File: config.mk
export PLATFORM = ihp-sg13g2
export DESIGN_NAME = encoder_8b10b_stream
export DESIGN_NICKNAME = d
export VERILOG_FILES = /design/src/rtl/enc8b10b_pkg.sv /design/src/rtl/enc_8b10b_lane.sv /design/src/rtl/encoder_8b10b_stream.sv
export SDC_FILE = /design/constraint.sdc
export NUM_CORES = 1
export LEC_CHECK = 0
export BUFFER_PORTS_ARGS = -buffer_cell sg13g2_buf_1
export CORE_ASPECT_RATIO = 0.6
export CORE_MARGIN = 20
export CORE_UTILIZATION = 50
export CTS_CLUSTER_DIAMETER = 200
export DETAILED_ROUTE_END_ITERATION = 10
export GPL_TIMING_DRIVEN = 0
export PLACE_DENSITY = 0.77
export SLEW_MARGIN = 20
export SYNTH_ARGS = -nofsm -noshare
export SYNTH_HDL_FRONTEND = slang
export SYNTH_SLANG_ARGS = --single-unit
File: constraint.sdc
create_clock -name CLK -period 4.84 [get_ports CLK]
set_input_delay 0.726 -clock CLK [delete_from_list [all_inputs] [get_ports CLK]]
set_output_delay 0.726 -clock CLK [all_outputs]
set_load 0.1 [all_outputs]
File: src/rtl/enc8b10b_pkg.sv
// Shared 8b/10b code tables (RD- forms) and control-character legality.
package enc8b10b_pkg;

  typedef logic [9:0] code10_t;

  // 5b/6b code as seen from RD-, bits abcdei with 'a' in the MSB
  function automatic logic [5:0] enc6_rdm(input logic [4:0] x);
    logic [5:0] c;
    case (x)
      5'd0:  c = 6'b100111;  5'd1:  c = 6'b011101;  5'd2:  c = 6'b101101;
      5'd3:  c = 6'b110001;  5'd4:  c = 6'b110101;  5'd5:  c = 6'b101001;
      5'd6:  c = 6'b011001;  5'd7:  c = 6'b111000;  5'd8:  c = 6'b111001;
      5'd9:  c = 6'b100101;  5'd10: c = 6'b010101;  5'd11: c = 6'b110100;
      5'd12: c = 6'b001101;  5'd13: c = 6'b101100;  5'd14: c = 6'b011100;
      5'd15: c = 6'b010111;  5'd16: c = 6'b011011;  5'd17: c = 6'b100011;
      5'd18: c = 6'b010011;  5'd19: c = 6'b110010;  5'd20: c = 6'b001011;
      5'd21: c = 6'b101010;  5'd22: c = 6'b011010;  5'd23: c = 6'b111010;
      5'd24: c = 6'b110011;  5'd25: c = 6'b100110;  5'd26: c = 6'b010110;
      5'd27: c = 6'b110110;  5'd28: c = 6'b001110;  5'd29: c = 6'b101110;
      5'd30: c = 6'b011110;  default: c = 6'b101011;
    endcase
    return c;
  endfunction

  // 3b/4b data code entered at RD-, bits fghj ('f' in the MSB), primary D.x.7
  function automatic logic [3:0] enc4_rdm(input logic [2:0] y);
    logic [3:0] c;
    case (y)
      3'd0: c = 4'b1011;  3'd1: c = 4'b1001;  3'd2: c = 4'b0101;  3'd3: c = 4'b1100;
      3'd4: c = 4'b1101;  3'd5: c = 4'b1010;  3'd6: c = 4'b0110;  default: c = 4'b1110;
    endcase
    return c;
  endfunction

  // K28.y trailer when the 3b/4b block is entered at RD-; always inverted at RD+
  function automatic logic [3:0] k28_4b_rdm(input logic [2:0] y);
    logic [3:0] c;
    case (y)
      3'd0: c = 4'b1011;  3'd1: c = 4'b0110;  3'd2: c = 4'b1010;  3'd3: c = 4'b1100;
      3'd4: c = 4'b1101;  3'd5: c = 4'b0101;  3'd6: c = 4'b1001;  default: c = 4'b0111;
    endcase
    return c;
  endfunction

  function automatic logic k_legal(input logic [7:0] b);
    return (b[4:0] == 5'd28) || (b == 8'hF7) || (b == 8'hFB) ||
           (b == 8'hFD) || (b == 8'hFE);
  endfunction

endpackage

File: src/rtl/enc_8b10b_lane.sv
// Combinational single-byte 8b/10b encoder with disparity in/out.
module enc_8b10b_lane
  import enc8b10b_pkg::*;
(
  input  logic [7:0] din_i,
  input  logic       k_i,
  input  logic       rd_i,
  output code10_t    code_o,
  output logic       rd_o,
  output logic       kerr_o
);

  logic [4:0] x;
  logic [2:0] y;
  logic       kv, bal6, bal4, rd_mid, alt7;
  logic [5:0] c6;
  logic [3:0] c4;

  always_comb begin
    x      = din_i[4:0];
    y      = din_i[7:5];
    kerr_o = k_i & ~k_legal(din_i);
    kv     = k_i & ~kerr_o;

    c6     = (kv && x == 5'd28) ? 6'b001111 : enc6_rdm(x);
    bal6   = ($countones(c6) == 3);
    rd_mid = rd_i ^ ~bal6;

    // D.x.7 switches to A7 where P7 would extend e,i into a run of five
    alt7 = (y == 3'd7) && (rd_mid ? (x == 5'd11 || x == 5'd13 || x == 5'd14)
                                  : (x == 5'd17 || x == 5'd18 || x == 5'd20));
    if (kv && x == 5'd28)  c4 = k28_4b_rdm(y);
    else if (kv || alt7)   c4 = 4'b0111;
    else                   c4 = enc4_rdm(y);
    bal4 = ($countones(c4) == 2);
    rd_o = rd_mid ^ ~bal4;

    // D.07 and D.x.3 are balanced but still have a distinct RD+ form
    code_o[9:4] = (rd_i && (!bal6 || x == 5'd7)) ? ~c6 : c6;
    code_o[3:0] = (rd_mid && (kv || !bal4 || y == 3'd3)) ? ~c4 : c4;
  end

endmodule

File: src/rtl/encoder_8b10b_stream.sv
// Registered multi-lane 8b/10b encoder with valid/ready handshake and held running disparity.
module encoder_8b10b_stream
  import enc8b10b_pkg::*;
#(
  parameter int   LANES   = 2,
  parameter logic RD_INIT = 1'b0
) (
  input  logic                  CLK,
  input  logic                  RST,
  input  logic                  S_VALID,
  output logic                  S_READY,
  input  logic [LANES-1:0]      K,
  input  logic [8*LANES-1:0]    D_IN,
  output logic                  M_VALID,
  input  logic                  M_READY,
  output logic [10*LANES-1:0]   D_OUT,
  output logic [LANES-1:0]      KERR,
  output logic                  RD
);

  logic [LANES:0]          rd_c;
  logic [10*LANES-1:0]     code_w;
  logic [LANES-1:0]        kerr_w;
  logic                    m_valid_q, m_valid_d, rd_q, rd_d, accept;
  logic [10*LANES-1:0]     d_out_q, d_out_d;
  logic [LANES-1:0]        kerr_q, kerr_d;

  assign rd_c[0] = rd_q;

  for (genvar i = 0; i < LANES; i++) begin : g_lane
    enc_8b10b_lane u_lane (
      .din_i  (D_IN[8*i +: 8]),
      .k_i    (K[i]),
      .rd_i   (rd_c[i]),
      .code_o (code_w[10*i +: 10]),
      .rd_o   (rd_c[i+1]),
      .kerr_o (kerr_w[i])
    );
  end

  assign S_READY = !m_valid_q || M_READY;
  assign accept  = S_VALID && S_READY;

  always_comb begin
    m_valid_d = m_valid_q;
    d_out_d   = d_out_q;
    kerr_d    = kerr_q;
    rd_d      = rd_q;
    if (accept) begin
      m_valid_d = 1'b1;
      d_out_d   = code_w;
      kerr_d    = kerr_w;
      rd_d      = rd_c[LANES];
    end else if (M_READY) begin
      m_valid_d = 1'b0;
    end
  end

  always_ff @(posedge CLK) begin
    if (RST) begin
      m_valid_q <= 1'b0;
      d_out_q   <= '0;
      kerr_q    <= '0;
      rd_q      <= RD_INIT;
    end else begin
      m_valid_q <= m_valid_d;
      d_out_q   <= d_out_d;
      kerr_q    <= kerr_d;
      rd_q      <= rd_d;
    end
  end

  assign M_VALID = m_valid_q;
  assign D_OUT   = d_out_q;
  assign KERR    = kerr_q;
  assign RD      = rd_q;

endmodule

==> flow_summary.yaml, run 1 <==
status:
  outcome: "finished, final reports clean"
cts:
  cts-root-buf: "buf_4"
  clock_latency_ns: 0.19
  clk_path_buf_depth: 2
  ctsResizeCount: 0
  numCtsBuffers: 5
  clock-sinks: 24
  ctsHtreeMaxLevel: 2
  hold_buffers: 0
  clk_pin_slew_ns: 0.05
  cts_setup_buffers: 0
  cts_tree: "done"
min_path:
  holdCritPathClass: "flop to flop"
  min_delay_path_depth: 2
layout:
  syn2layout_area_growth_pct: 16.2
  final_common_cell: "buf_1"
  final_cell_mix: "84 x buf_1, 44 x o21ai_1, 40 x nand2_1"
  layout-drive-gt1-share: 0.0288
  antennaDiodeCount: 0
  fin_nets: 476
placed_design:
  numPortBuffers: 41
  dpl_worst_slack_ns: 2.19
  place_congestion: 0.504
  hpwl_mm: 8.65
power:
  seqPwrFrac: 0.479
  comb_power_share: 0.392
  powerDensity_nw_per_um2: 126
  vdd_drop_max_mv: 2.71
  p_int_mw: 0.405
  p_sw_mw: 0.229
  power_frac_clock: 0.129
  p_leak_nw: 212
  switching_share: 0.361
critical_path:
  critPathLaunchType: "input pin"
  r2r_cells: 7
  crit_type: "input pin to flop"
  crit_path_max_fanout: 8
  worstPathArrival_ns: 2.54
  cp.required_ns: 4.92
  max_stage_delay_ns: 0.26
  cp-end-kind: "flop"
  path_cells: "buf_1 > buf_4 > buf_1 > o21ai_1 > a21o_1 > a221oi_1 > xnor2_1 > buf_2 > buf_1 > xnor2_1 > o21ai_1 > a221oi_1 > a21o_1"
  cpMostUsedCell: "buf_1"
  slowest_stage: "xnor2_1"
route:
  vias: 2729
  wl_per_cell_microns: 22.5
  via_per_inst: 6.04
  routed_wirelength_mm: 10.2
  ant_nets: 0
  first_iter_violations: 124
  drt-pass1-iter-count: 4
  drc_errors: 0
die:
  core_area_sq_um: 8160
  taps: 0
  start_util: 0.532
  die_area_sq_um: 18000
  fp.dieH_microns: 112
  pin_count: 47
  rows: 18
  die_w_microns: 160
global_route:
  antenna_found_initial: 0
  grtUsagemetal2: 0.169
  grt.overflow.total: 0
  grt_max_degree: 9
  grt_pass1_wl_mm: 16.6
  use_metal3: 0.144
  use_metal4: 0
  grt_usage: 0.0777
  top_usage_layer: "Metal2"
  grt_pass1_vias: 2808
timing:
  worst_clock_skew_ns: 0.00263
  rsz0062_at_grt: "no"
  final-setup-viol-count: 0
  post-route-period-util: 0.508
  drv_fanout: 0
  setup_slack_ns: 2.38
  fmax_mhz: 406
  max_slew_margin: 0.829
  period_minus_slack_ns: 2.46
  final.setup.tns_ns: 0
  slew_viol_final: 0
  hold_viol: 0
  worst_pin_slew_ns: 0.428
logic_synthesis:
  ys_seq_area_frac: 0.271
  ys_ff_latch: 24
  syn_area_per_cell_sq_um: 12.1
  yosysUniqueCellTypes: 30
  yosysWarningCount: 1
  syn_area_sq_um: 4340
  synth_cells: 360
job:
  max-cap-violations: 0
==> cell type report <==
class | count | area, sq um
Tie cell | 24 | 174
Multi-Input combinational cell | 292 | 2850
Buffer | 27 | 225
Clock buffer | 5 | 72.6
Timing Repair Buffer | 64 | 464
Fill cell | 467 | 3120
Inverter | 16 | 87.1
Sequential cell | 24 | 1180
==> power by group through the flow <==
stage | logic, mW | registers [mW] | clock network [mW]
6_report | 0.249 | 0.304 | 0.0817
4_1_cts | 0.248 | 0.304 | 0.0832
3_3_place_gp | 0.238 | 0.307 | 0
5_1_grt | 0.269 | 0.305 | 0.0927
3_5_place_dp | 0.247 | 0.308 | 0
2_1_floorplan | 0.121 | 0.381 | 0
==> routing by layer <==
| metal | wire (microns) | vias up |
|---|---|---|
| Metal1 | - | 1425 |
| Metal5 | 0 | - |
| Metal3 | 5230 | 72 |
| Metal2 | 4670 | 1232 |
| Metal4 | 281 | 0 |
==> critical path, delay by kind of cell <==
| family | cells | cell delay (ns) |
|---|---|---|
| xor gates and xnor gates | 2 | 0.38 |
| buffers and inverters | 5 | 0.67 |
| AOI/OAI and AO/OA | 6 | 0.76 |
==> path summary, 6_finish.rpt <==
check | endpoint | slack [ns] | start
setup / recovery | D_OUT[2] | 2.38 | D_IN[2]
hold / removal | D_OUT[13] | 0.29 | D_OUT[13]
setup reg to reg | D_OUT[2] | 3.42 | RD
hold reg to reg | D_OUT[13] | 0.29 | D_OUT[13]
==> flip-flops by register name, indices dropped and copies added (netlist names) <==
| signal | count |
|---|---|
| D_OUT | 20 |
| KERR | 2 |
| M_VALID | 1 |
| RD | 1 |
==> per-stage QoR <==
stage | area (sq um) | utilization | std cells | power, mW | hold WS (ns)
after detailed placement | 4980 | 0.609 | 447 | 0.555 | 0.277
after CTS | 5050 | 0.618 | 452 | 0.636 | 0.289
final | 5050 | 0.618 | 452 | 0.634 | 0.286
after global placement | 4810 | 0.589 | 424 | 0.545 | 0.270
after global routing | 5050 | 0.618 | 452 | 0.667 | 0.310
after floorplan | 4510 | - | 383 | 0.502 | 0.533
==> cell usage after synthesis (all sizes together) <==
| cell type | n | area (sq um) |
|---|---|---|
| and4 | 1 | 14.5 |
| nand4 | 6 | 65.3 |
| a21o | 7 | 88.9 |
| xor2 | 9 | 131 |
| dfrbpq | 24 | 1180 |
| inv | 16 | 87.1 |
| a221oi | 10 | 145 |
| nand2 | 41 | 301 |
| tiehi | 1 | 7.26 |
| or4 | 1 | 14.5 |
| and2 | 12 | 109 |
| or2 | 5 | 45.4 |
| mux2 | 5 | 90.7 |
| a22oi | 5 | 54.2 |
| buf | 27 | 225 |
| nor3 | 18 | 163 |
| nor2b | 4 | 36.3 |
| o21ai | 44 | 399 |
| nor2 | 39 | 283 |
| or3 | 1 | 12.7 |
| and3 | 1 | 12.7 |
| nand3b | 1 | 12.7 |
| nor4 | 6 | 65.3 |
| nand3 | 18 | 163 |
| xnor2 | 21 | 305 |
| a21oi | 31 | 281 |
| nand2b | 6 | 54.4 |
==> cell families (layout without fill, tap and decap cells) <==
| group | after synthesis | after routing | share of synthesized area |
|---|---|---|---|
| XOR/XNOR | 30 | 30 | 0.100 |
| AO/OA/AOI/OAI | 97 | 97 | 0.223 |
| buffers and inverters | 43 | 112 | 0.0718 |
| other | 1 | 24 | 0.00167 |
| multiplexers | 5 | 5 | 0.0209 |
| flip-flops | 24 | 24 | 0.271 |
| AND/OR/NAND/NOR | 160 | 160 | 0.312 |
No activity file was read; power rests on OpenSTA's default activity.
==> inputs of run 2 (changes only) <==
--- a/config.mk
+++ b/config.mk
@@ -12,7 +12,7 @@
 export CTS_CLUSTER_DIAMETER = 200
 export DETAILED_ROUTE_END_ITERATION = 10
 export GPL_TIMING_DRIVEN = 0
-export PLACE_DENSITY = 0.77
+export PLACE_DENSITY = 0.8
 export SLEW_MARGIN = 20
 export SYNTH_ARGS = -nofsm -noshare
 export SYNTH_HDL_FRONTEND = slang
==> constraint.sdc (replaced) <==
create_clock -name CLK -period 2.1 [get_ports CLK]
set_input_delay 0.315 -clock CLK [delete_from_list [all_inputs] [get_ports CLK]]
set_output_delay 0.315 -clock CLK [all_outputs]
set_load 0.1 [all_outputs]
==> run 2 against run 1 <==
Compared with the run above:
- critical path depth did not move
- register-to-register slack got worse by 2.7 ns
- routed wire length rose by 3.4%
- setup slack got worse by 2.3 ns
- die area did not move
- sequential share of layout area fell by 0.075 points
- sequential power rose by 130%
- cell count rose by 0.44%
- clock power rose by 140%
- non-clock buffer count rose by 2
- flip-flop and latch count did not move
- final area rose by 0.32%
- critical path type unchanged
- largest cell class unchanged
==> flow_summary.yaml, run 2 (same netlist as run 1, synthesis figures left out) <==
global_route:
  grt_pass1_vias: 2804
  grt_usage: 0.0810
  grt_max_degree: 9
  grt_pass1_wl_mm: 17.3
  antenna_found_initial: 0
  grt.overflow.total: 0
timing:
  fmax_mhz: 503
  post-route-period-util: 0.947
  period_minus_slack_ns: 1.99
  worst_clock_skew_ns: 0.00231
  drv_fanout: 0
  max_slew_margin: 0.826
  rsz0062_at_grt: "no"
  final.setup.tns_ns: 0
  worst_pin_slew_ns: 0.436
  final-setup-viol-count: 0
  hold_viol: 0
  slew_viol_final: 0
  hold_ws_ns: 0.290
critical_path:
  cp-end-kind: "flop"
  r2r_setup_slack_ns: 0.75
  cp.required_ns: 2.18
  crit_type: "input pin to flop"
  r2r_cells: 7
  worstPathArrival_ns: 2.06
  critPathLaunchType: "input pin"
  r2r_end: "D_OUT[10]"
  crit_path_max_fanout: 8
  r2r_start: "RD"
min_path:
  min_delay_path_depth: 2
  min_from: "D_OUT[0]"
  min_to: "D_OUT[0]"
  holdCritPathClass: "flop to flop"
layout:
  final_cell_mix: "85 x buf_1, 44 x o21ai_1, 40 x nand2_1"
  nFillCells: 471
  final_util: 0.620
  antennaDiodeCount: 0
  syn2layout_area_growth_pct: 16.6
  final_common_cell: "buf_1"
  layout-drive-gt1-share: 0.0308
  largest_reg_flops: 20
  fin_nets: 478
power:
  vdd_drop_max_mv: 7.93
  powerDensity_nw_per_um2: 291
  p_leak_nw: 209
  p_total_mw: 1.48
route:
  routed_wirelength_mm: 10.5
  vias: 2804
  drc_errors: 0
  ant_nets: 0
  via_per_inst: 6.18
  first_iter_violations: 119
  drt-pass1-iter-count: 4
  wl_per_cell_microns: 23.2
placed_design:
  hpwl_mm: 8.59
  numPortBuffers: 41
  place_congestion: 0.532
die:
  core_area_sq_um: 8160
  die_area_sq_um: 18000
  fp.dieH_microns: 112
  rows: 18
  die_w_microns: 160
  start_util: 0.532
  taps: 0
  pin_count: 47
job:
  max-cap-violations: 0
cts:
  numCtsBuffers: 5
  clock_latency_ns: 0.20
  hold_buffers: 0
  clk_path_buf_depth: 2
  clk_pin_slew_ns: 0.05
  cts_tree: "done"
  ctsHtreeMaxLevel: 2
  cts-root-buf: "buf_4"
  clock-sinks: 24
status:
  outcome: "finished, final reports clean"
[run 2: changes by cell type in the layout (fill, tap and decap cells not counted), sizes merged]
cell  delta
buf      +2
[run 2: layout make-up]
class / count / area (sq um) / share of cell area
inverter: 16 / 87.1 / 0.0172
clock buffer: 5 / 72.6 / 0.0143
tie: 24 / 174 / 0.0344
buffer: 27 / 225 / 0.0444
sequential: 24 / 1180 / 0.232
timing repair buffer: 66 / 481 / 0.0949
multi-input combinational: 292 / 2850 / 0.563
[run 2: power breakdown]
| part | internal, mW | switching (mW) |
|---|---|---|
| registers | 0.681 | 0.0184 |
| clock network | 0.0880 | 0.104 |
| logic | 0.168 | 0.415 |
| total | 0.937 | 0.538 |
[run 2: through the flow]
stage,std cells,worst slack [ns],area (sq um)
final,454,0.112,5060
after detailed placement,447,-0.0978,4980
after global routing,454,0.00149,5060
after CTS,452,0.106,5050
after floorplan,383,0.209,4510
after global placement,424,0.143,4810
[run 2: timing repair]
action | CTS | global route
gates resized for setup | 0 | 1
endpoints found under the setup margin | 0 | 1
setup buffers | 0 | 2
[run 2: worst max path at each step]
stage,endpoint,startpoint,slack [ns]
global placement,D_OUT[12],D_IN[0],0.14
floorplan,D_OUT[15],M_VALID,0.21
CTS,D_OUT[10],D_IN[2],0.11
finish,D_OUT[10],D_IN[3],0.11
detailed placement,D_OUT[10],D_IN[3],-0.1
global route,D_OUT[10],D_IN[3],0.001
[run 2: critical path, cell delays in order]
cell and delay (ns):
buf_1 0.06, buf_4 0.10, buf_1 0.16, o21ai_1 0.12, a21o_1 0.12, a221oi_1 0.17
xnor2_1 0.20, buf_2 0.14, buf_1 0.16, a21oi_1 0.11, a221oi_1 0.20, xnor2_1 0.13
o21ai_1 0.07
[run 2: per-layer routing]
layer	wire length, microns	GRT usage	vias to the layer above	part of all wire
Metal5	0	0	-	0
Metal3	5580	0.148	93	0.53
Metal2	4590	0.179	1279	0.44
Metal1	-	-	1432	-
Metal4	363	0.000781	0	0.034
==> inputs of run 3 (changes only) <==
--- a/config.mk
+++ b/config.mk
@@ -8,11 +8,11 @@
 export BUFFER_PORTS_ARGS = -buffer_cell sg13g2_buf_1
 export CORE_ASPECT_RATIO = 0.6
 export CORE_MARGIN = 20
-export CORE_UTILIZATION = 50
+export CORE_UTILIZATION = 45
 export CTS_CLUSTER_DIAMETER = 200
 export DETAILED_ROUTE_END_ITERATION = 10
 export GPL_TIMING_DRIVEN = 0
-export PLACE_DENSITY = 0.8
+export PLACE_DENSITY = 0.73
 export SLEW_MARGIN = 20
 export SYNTH_ARGS = -nofsm -noshare
 export SYNTH_HDL_FRONTEND = slang
==> run 3 against run 2 <==
Compared with the run above:
- clock skew increased by 0.00051 ns
- flip-flop and latch count unchanged
- hold slack about the same
- critical path depth increased by 1
- fmax increased by 4.0%
- total power decreased by 0.54%
- largest cell class unchanged
- largest power group unchanged
==> flow_summary.yaml, run 3 (same netlist as run 1, synthesis figures left out) <==
status:
  outcome: "finished, final reports clean"
power:
  switching_share: 0.361
  powerDensity_nw_per_um2: 290
  comb_power_share: 0.396
  p_sw_mw: 0.530
  p_total_mw: 1.47
  p_int_mw: 0.938
  p_leak_nw: 269
  vdd_drop_max_mv: 6.74
  power_frac_clock: 0.126
  seqPwrFrac: 0.478
die:
  core_area_sq_um: 9070
  start_util: 0.479
  die_w_microns: 167
  die_area_sq_um: 19400
  rows: 19
  pin_count: 47
  taps: 0
  fp.dieH_microns: 116
timing:
  rsz0062_at_grt: "no"
  final-setup-viol-count: 0
  drv_fanout: 0
  setup_slack_ns: 0.189
  fmax_mhz: 523
  hold_viol: 0
  max_slew_margin: 0.825
  worst_pin_slew_ns: 0.440
  slew_viol_final: 0
  worst_clock_skew_ns: 0.00281
  post-route-period-util: 0.910
  period_minus_slack_ns: 1.91
min_path:
  min_delay_path_depth: 2
  min_from: "D_OUT[13]"
  holdCritPathClass: "flop to flop"
  min_to: "D_OUT[13]"
layout:
  syn2layout_area_growth_pct: 16.6
  largest_reg_flops: 20
  fin_nets: 478
  final_cell_mix: "84 x buf_1, 44 x o21ai_1, 40 x nand2_1"
  antennaDiodeCount: 0
  layout-drive-gt1-share: 0.0330
  nFillCells: 528
  final_common_cell: "buf_1"
route:
  ant_nets: 0
  drc_errors: 0
  drt-pass1-iter-count: 4
  via_per_inst: 6.05
  first_iter_violations: 85
  vias: 2747
  routed_wirelength_mm: 10.4
  wl_per_cell_microns: 23.0
cts:
  clock-sinks: 24
  cts-root-buf: "buf_4"
  numCtsBuffers: 5
  clk_path_buf_depth: 2
  clk_pin_slew_ns: 0.05
  cts_tree: "done"
  ctsHtreeMaxLevel: 2
  clock_latency_ns: 0.19
critical_path:
  r2r_cells: 8
  r2r_end: "D_OUT[17]"
  crit_type: "input pin to flop"
  r2r_setup_slack_ns: 0.83
  cp.required_ns: 2.16
  critPathLaunchType: "input pin"
  cp-end-kind: "flop"
  r2r_start: "RD"
  worstPathArrival_ns: 1.97
  crit_path_max_fanout: 8
global_route:
  antenna_found_initial: 0
  grt_usage: 0.0734
  grt.overflow.total: 0
  grt_pass1_vias: 2690
  grt_pass1_wl_mm: 17.0
  grt_max_degree: 9
placed_design:
  place_congestion: 0.541
  hpwl_mm: 8.62
  dpl_worst_slack_ns: -0.0872
  numPortBuffers: 41
job:
  max-cap-violations: 0
[run 3: cell count changes in the layout (fill, tap and decap cells not counted)]
| cell | previous run | this run |
|---|---|---|
| buf_1 | 85 | 84 |
| buf_2 | 5 | 6 |
[run 3: critical path, cell delays in order]
cell,delay [ns]
buf_1,0.08
buf_4,0.11
buf_2,0.12
o21ai_1,0.09
a21o_1,0.13
a221oi_1,0.20
xnor2_1,0.17
buf_1,0.10
xor2_1,0.11
o21ai_1,0.06
buf_1,0.20
xnor2_1,0.14
nor2_1,0.06
nor3_1,0.09
[run 3: routing by layer]
| metal | up-vias | GRT usage | wire, microns |
|---|---|---|---|
| Metal4 | 0 | 0 | 322 |
| Metal5 | - | 0 | 0 |
| Metal3 | 102 | 0.135 | 5400 |
| Metal1 | 1427 | - | - |
| Metal2 | 1218 | 0.161 | 4720 |
[run 3: what timing repair did]
| item | in CTS | in global routing |
|---|---|---|
| endpoints found under the setup margin | 0 | 12 |
| hold buffers | 0 | 0 |
| setup buffers | 0 | 2 |
| resized for setup | 0 | 2 |
[run 3: area by class of cell]
| class | instances | area (sq um) | area share |
|---|---|---|---|
| tie cells | 24 | 174 | 0.0344 |
| repair buffers | 66 | 483 | 0.0953 |
| multi-input cells | 292 | 2850 | 0.562 |
| plain buffers | 27 | 225 | 0.0444 |
| flip-flops and latches | 24 | 1180 | 0.232 |
| clock buffers | 5 | 72.6 | 0.0143 |
| inverters | 16 | 87.1 | 0.0172 |
[run 3: stage by stage]
stage	instance area [sq um]	hold WS (ns)	setup TNS, ns	cells	util
5_1_grt	5070	0.308	0	454	0.559
3_3_place_gp	4810	0.271	0	424	0.530
2_1_floorplan	4510	0.418	0	383	-
4_1_cts	5050	0.289	0	452	0.557
6_report	5070	0.289	0	454	0.559
3_5_place_dp	4980	0.276	-0.210	447	0.549
[run 3: worst max-delay path by stage]
| stage | to | from | slack [ns] |
|---|---|---|---|
| after floorplan | D_OUT[15] | M_VALID | 0.21 |
| after global placement | D_OUT[12] | D_IN[0] | 0.12 |
| after detailed placement | D_OUT[2] | D_IN[2] | -0.09 |
| after CTS | D_OUT[2] | D_IN[2] | 0.1 |
| after global routing | D_OUT[17] | D_IN[3] | 0.002 |
| final | D_OUT[17] | D_IN[2] | 0.19 |
[run 3: power by group through the flow]
stage          logic [mW]  registers, mW  clock network [mW]
4_1_cts             0.574          0.701               0.193
3_3_place_gp        0.550          0.707                   0
6_report            0.581          0.701               0.185
5_1_grt             0.629          0.705               0.207
3_5_place_dp        0.571          0.709                   0
2_1_floorplan       0.280          0.877                   0
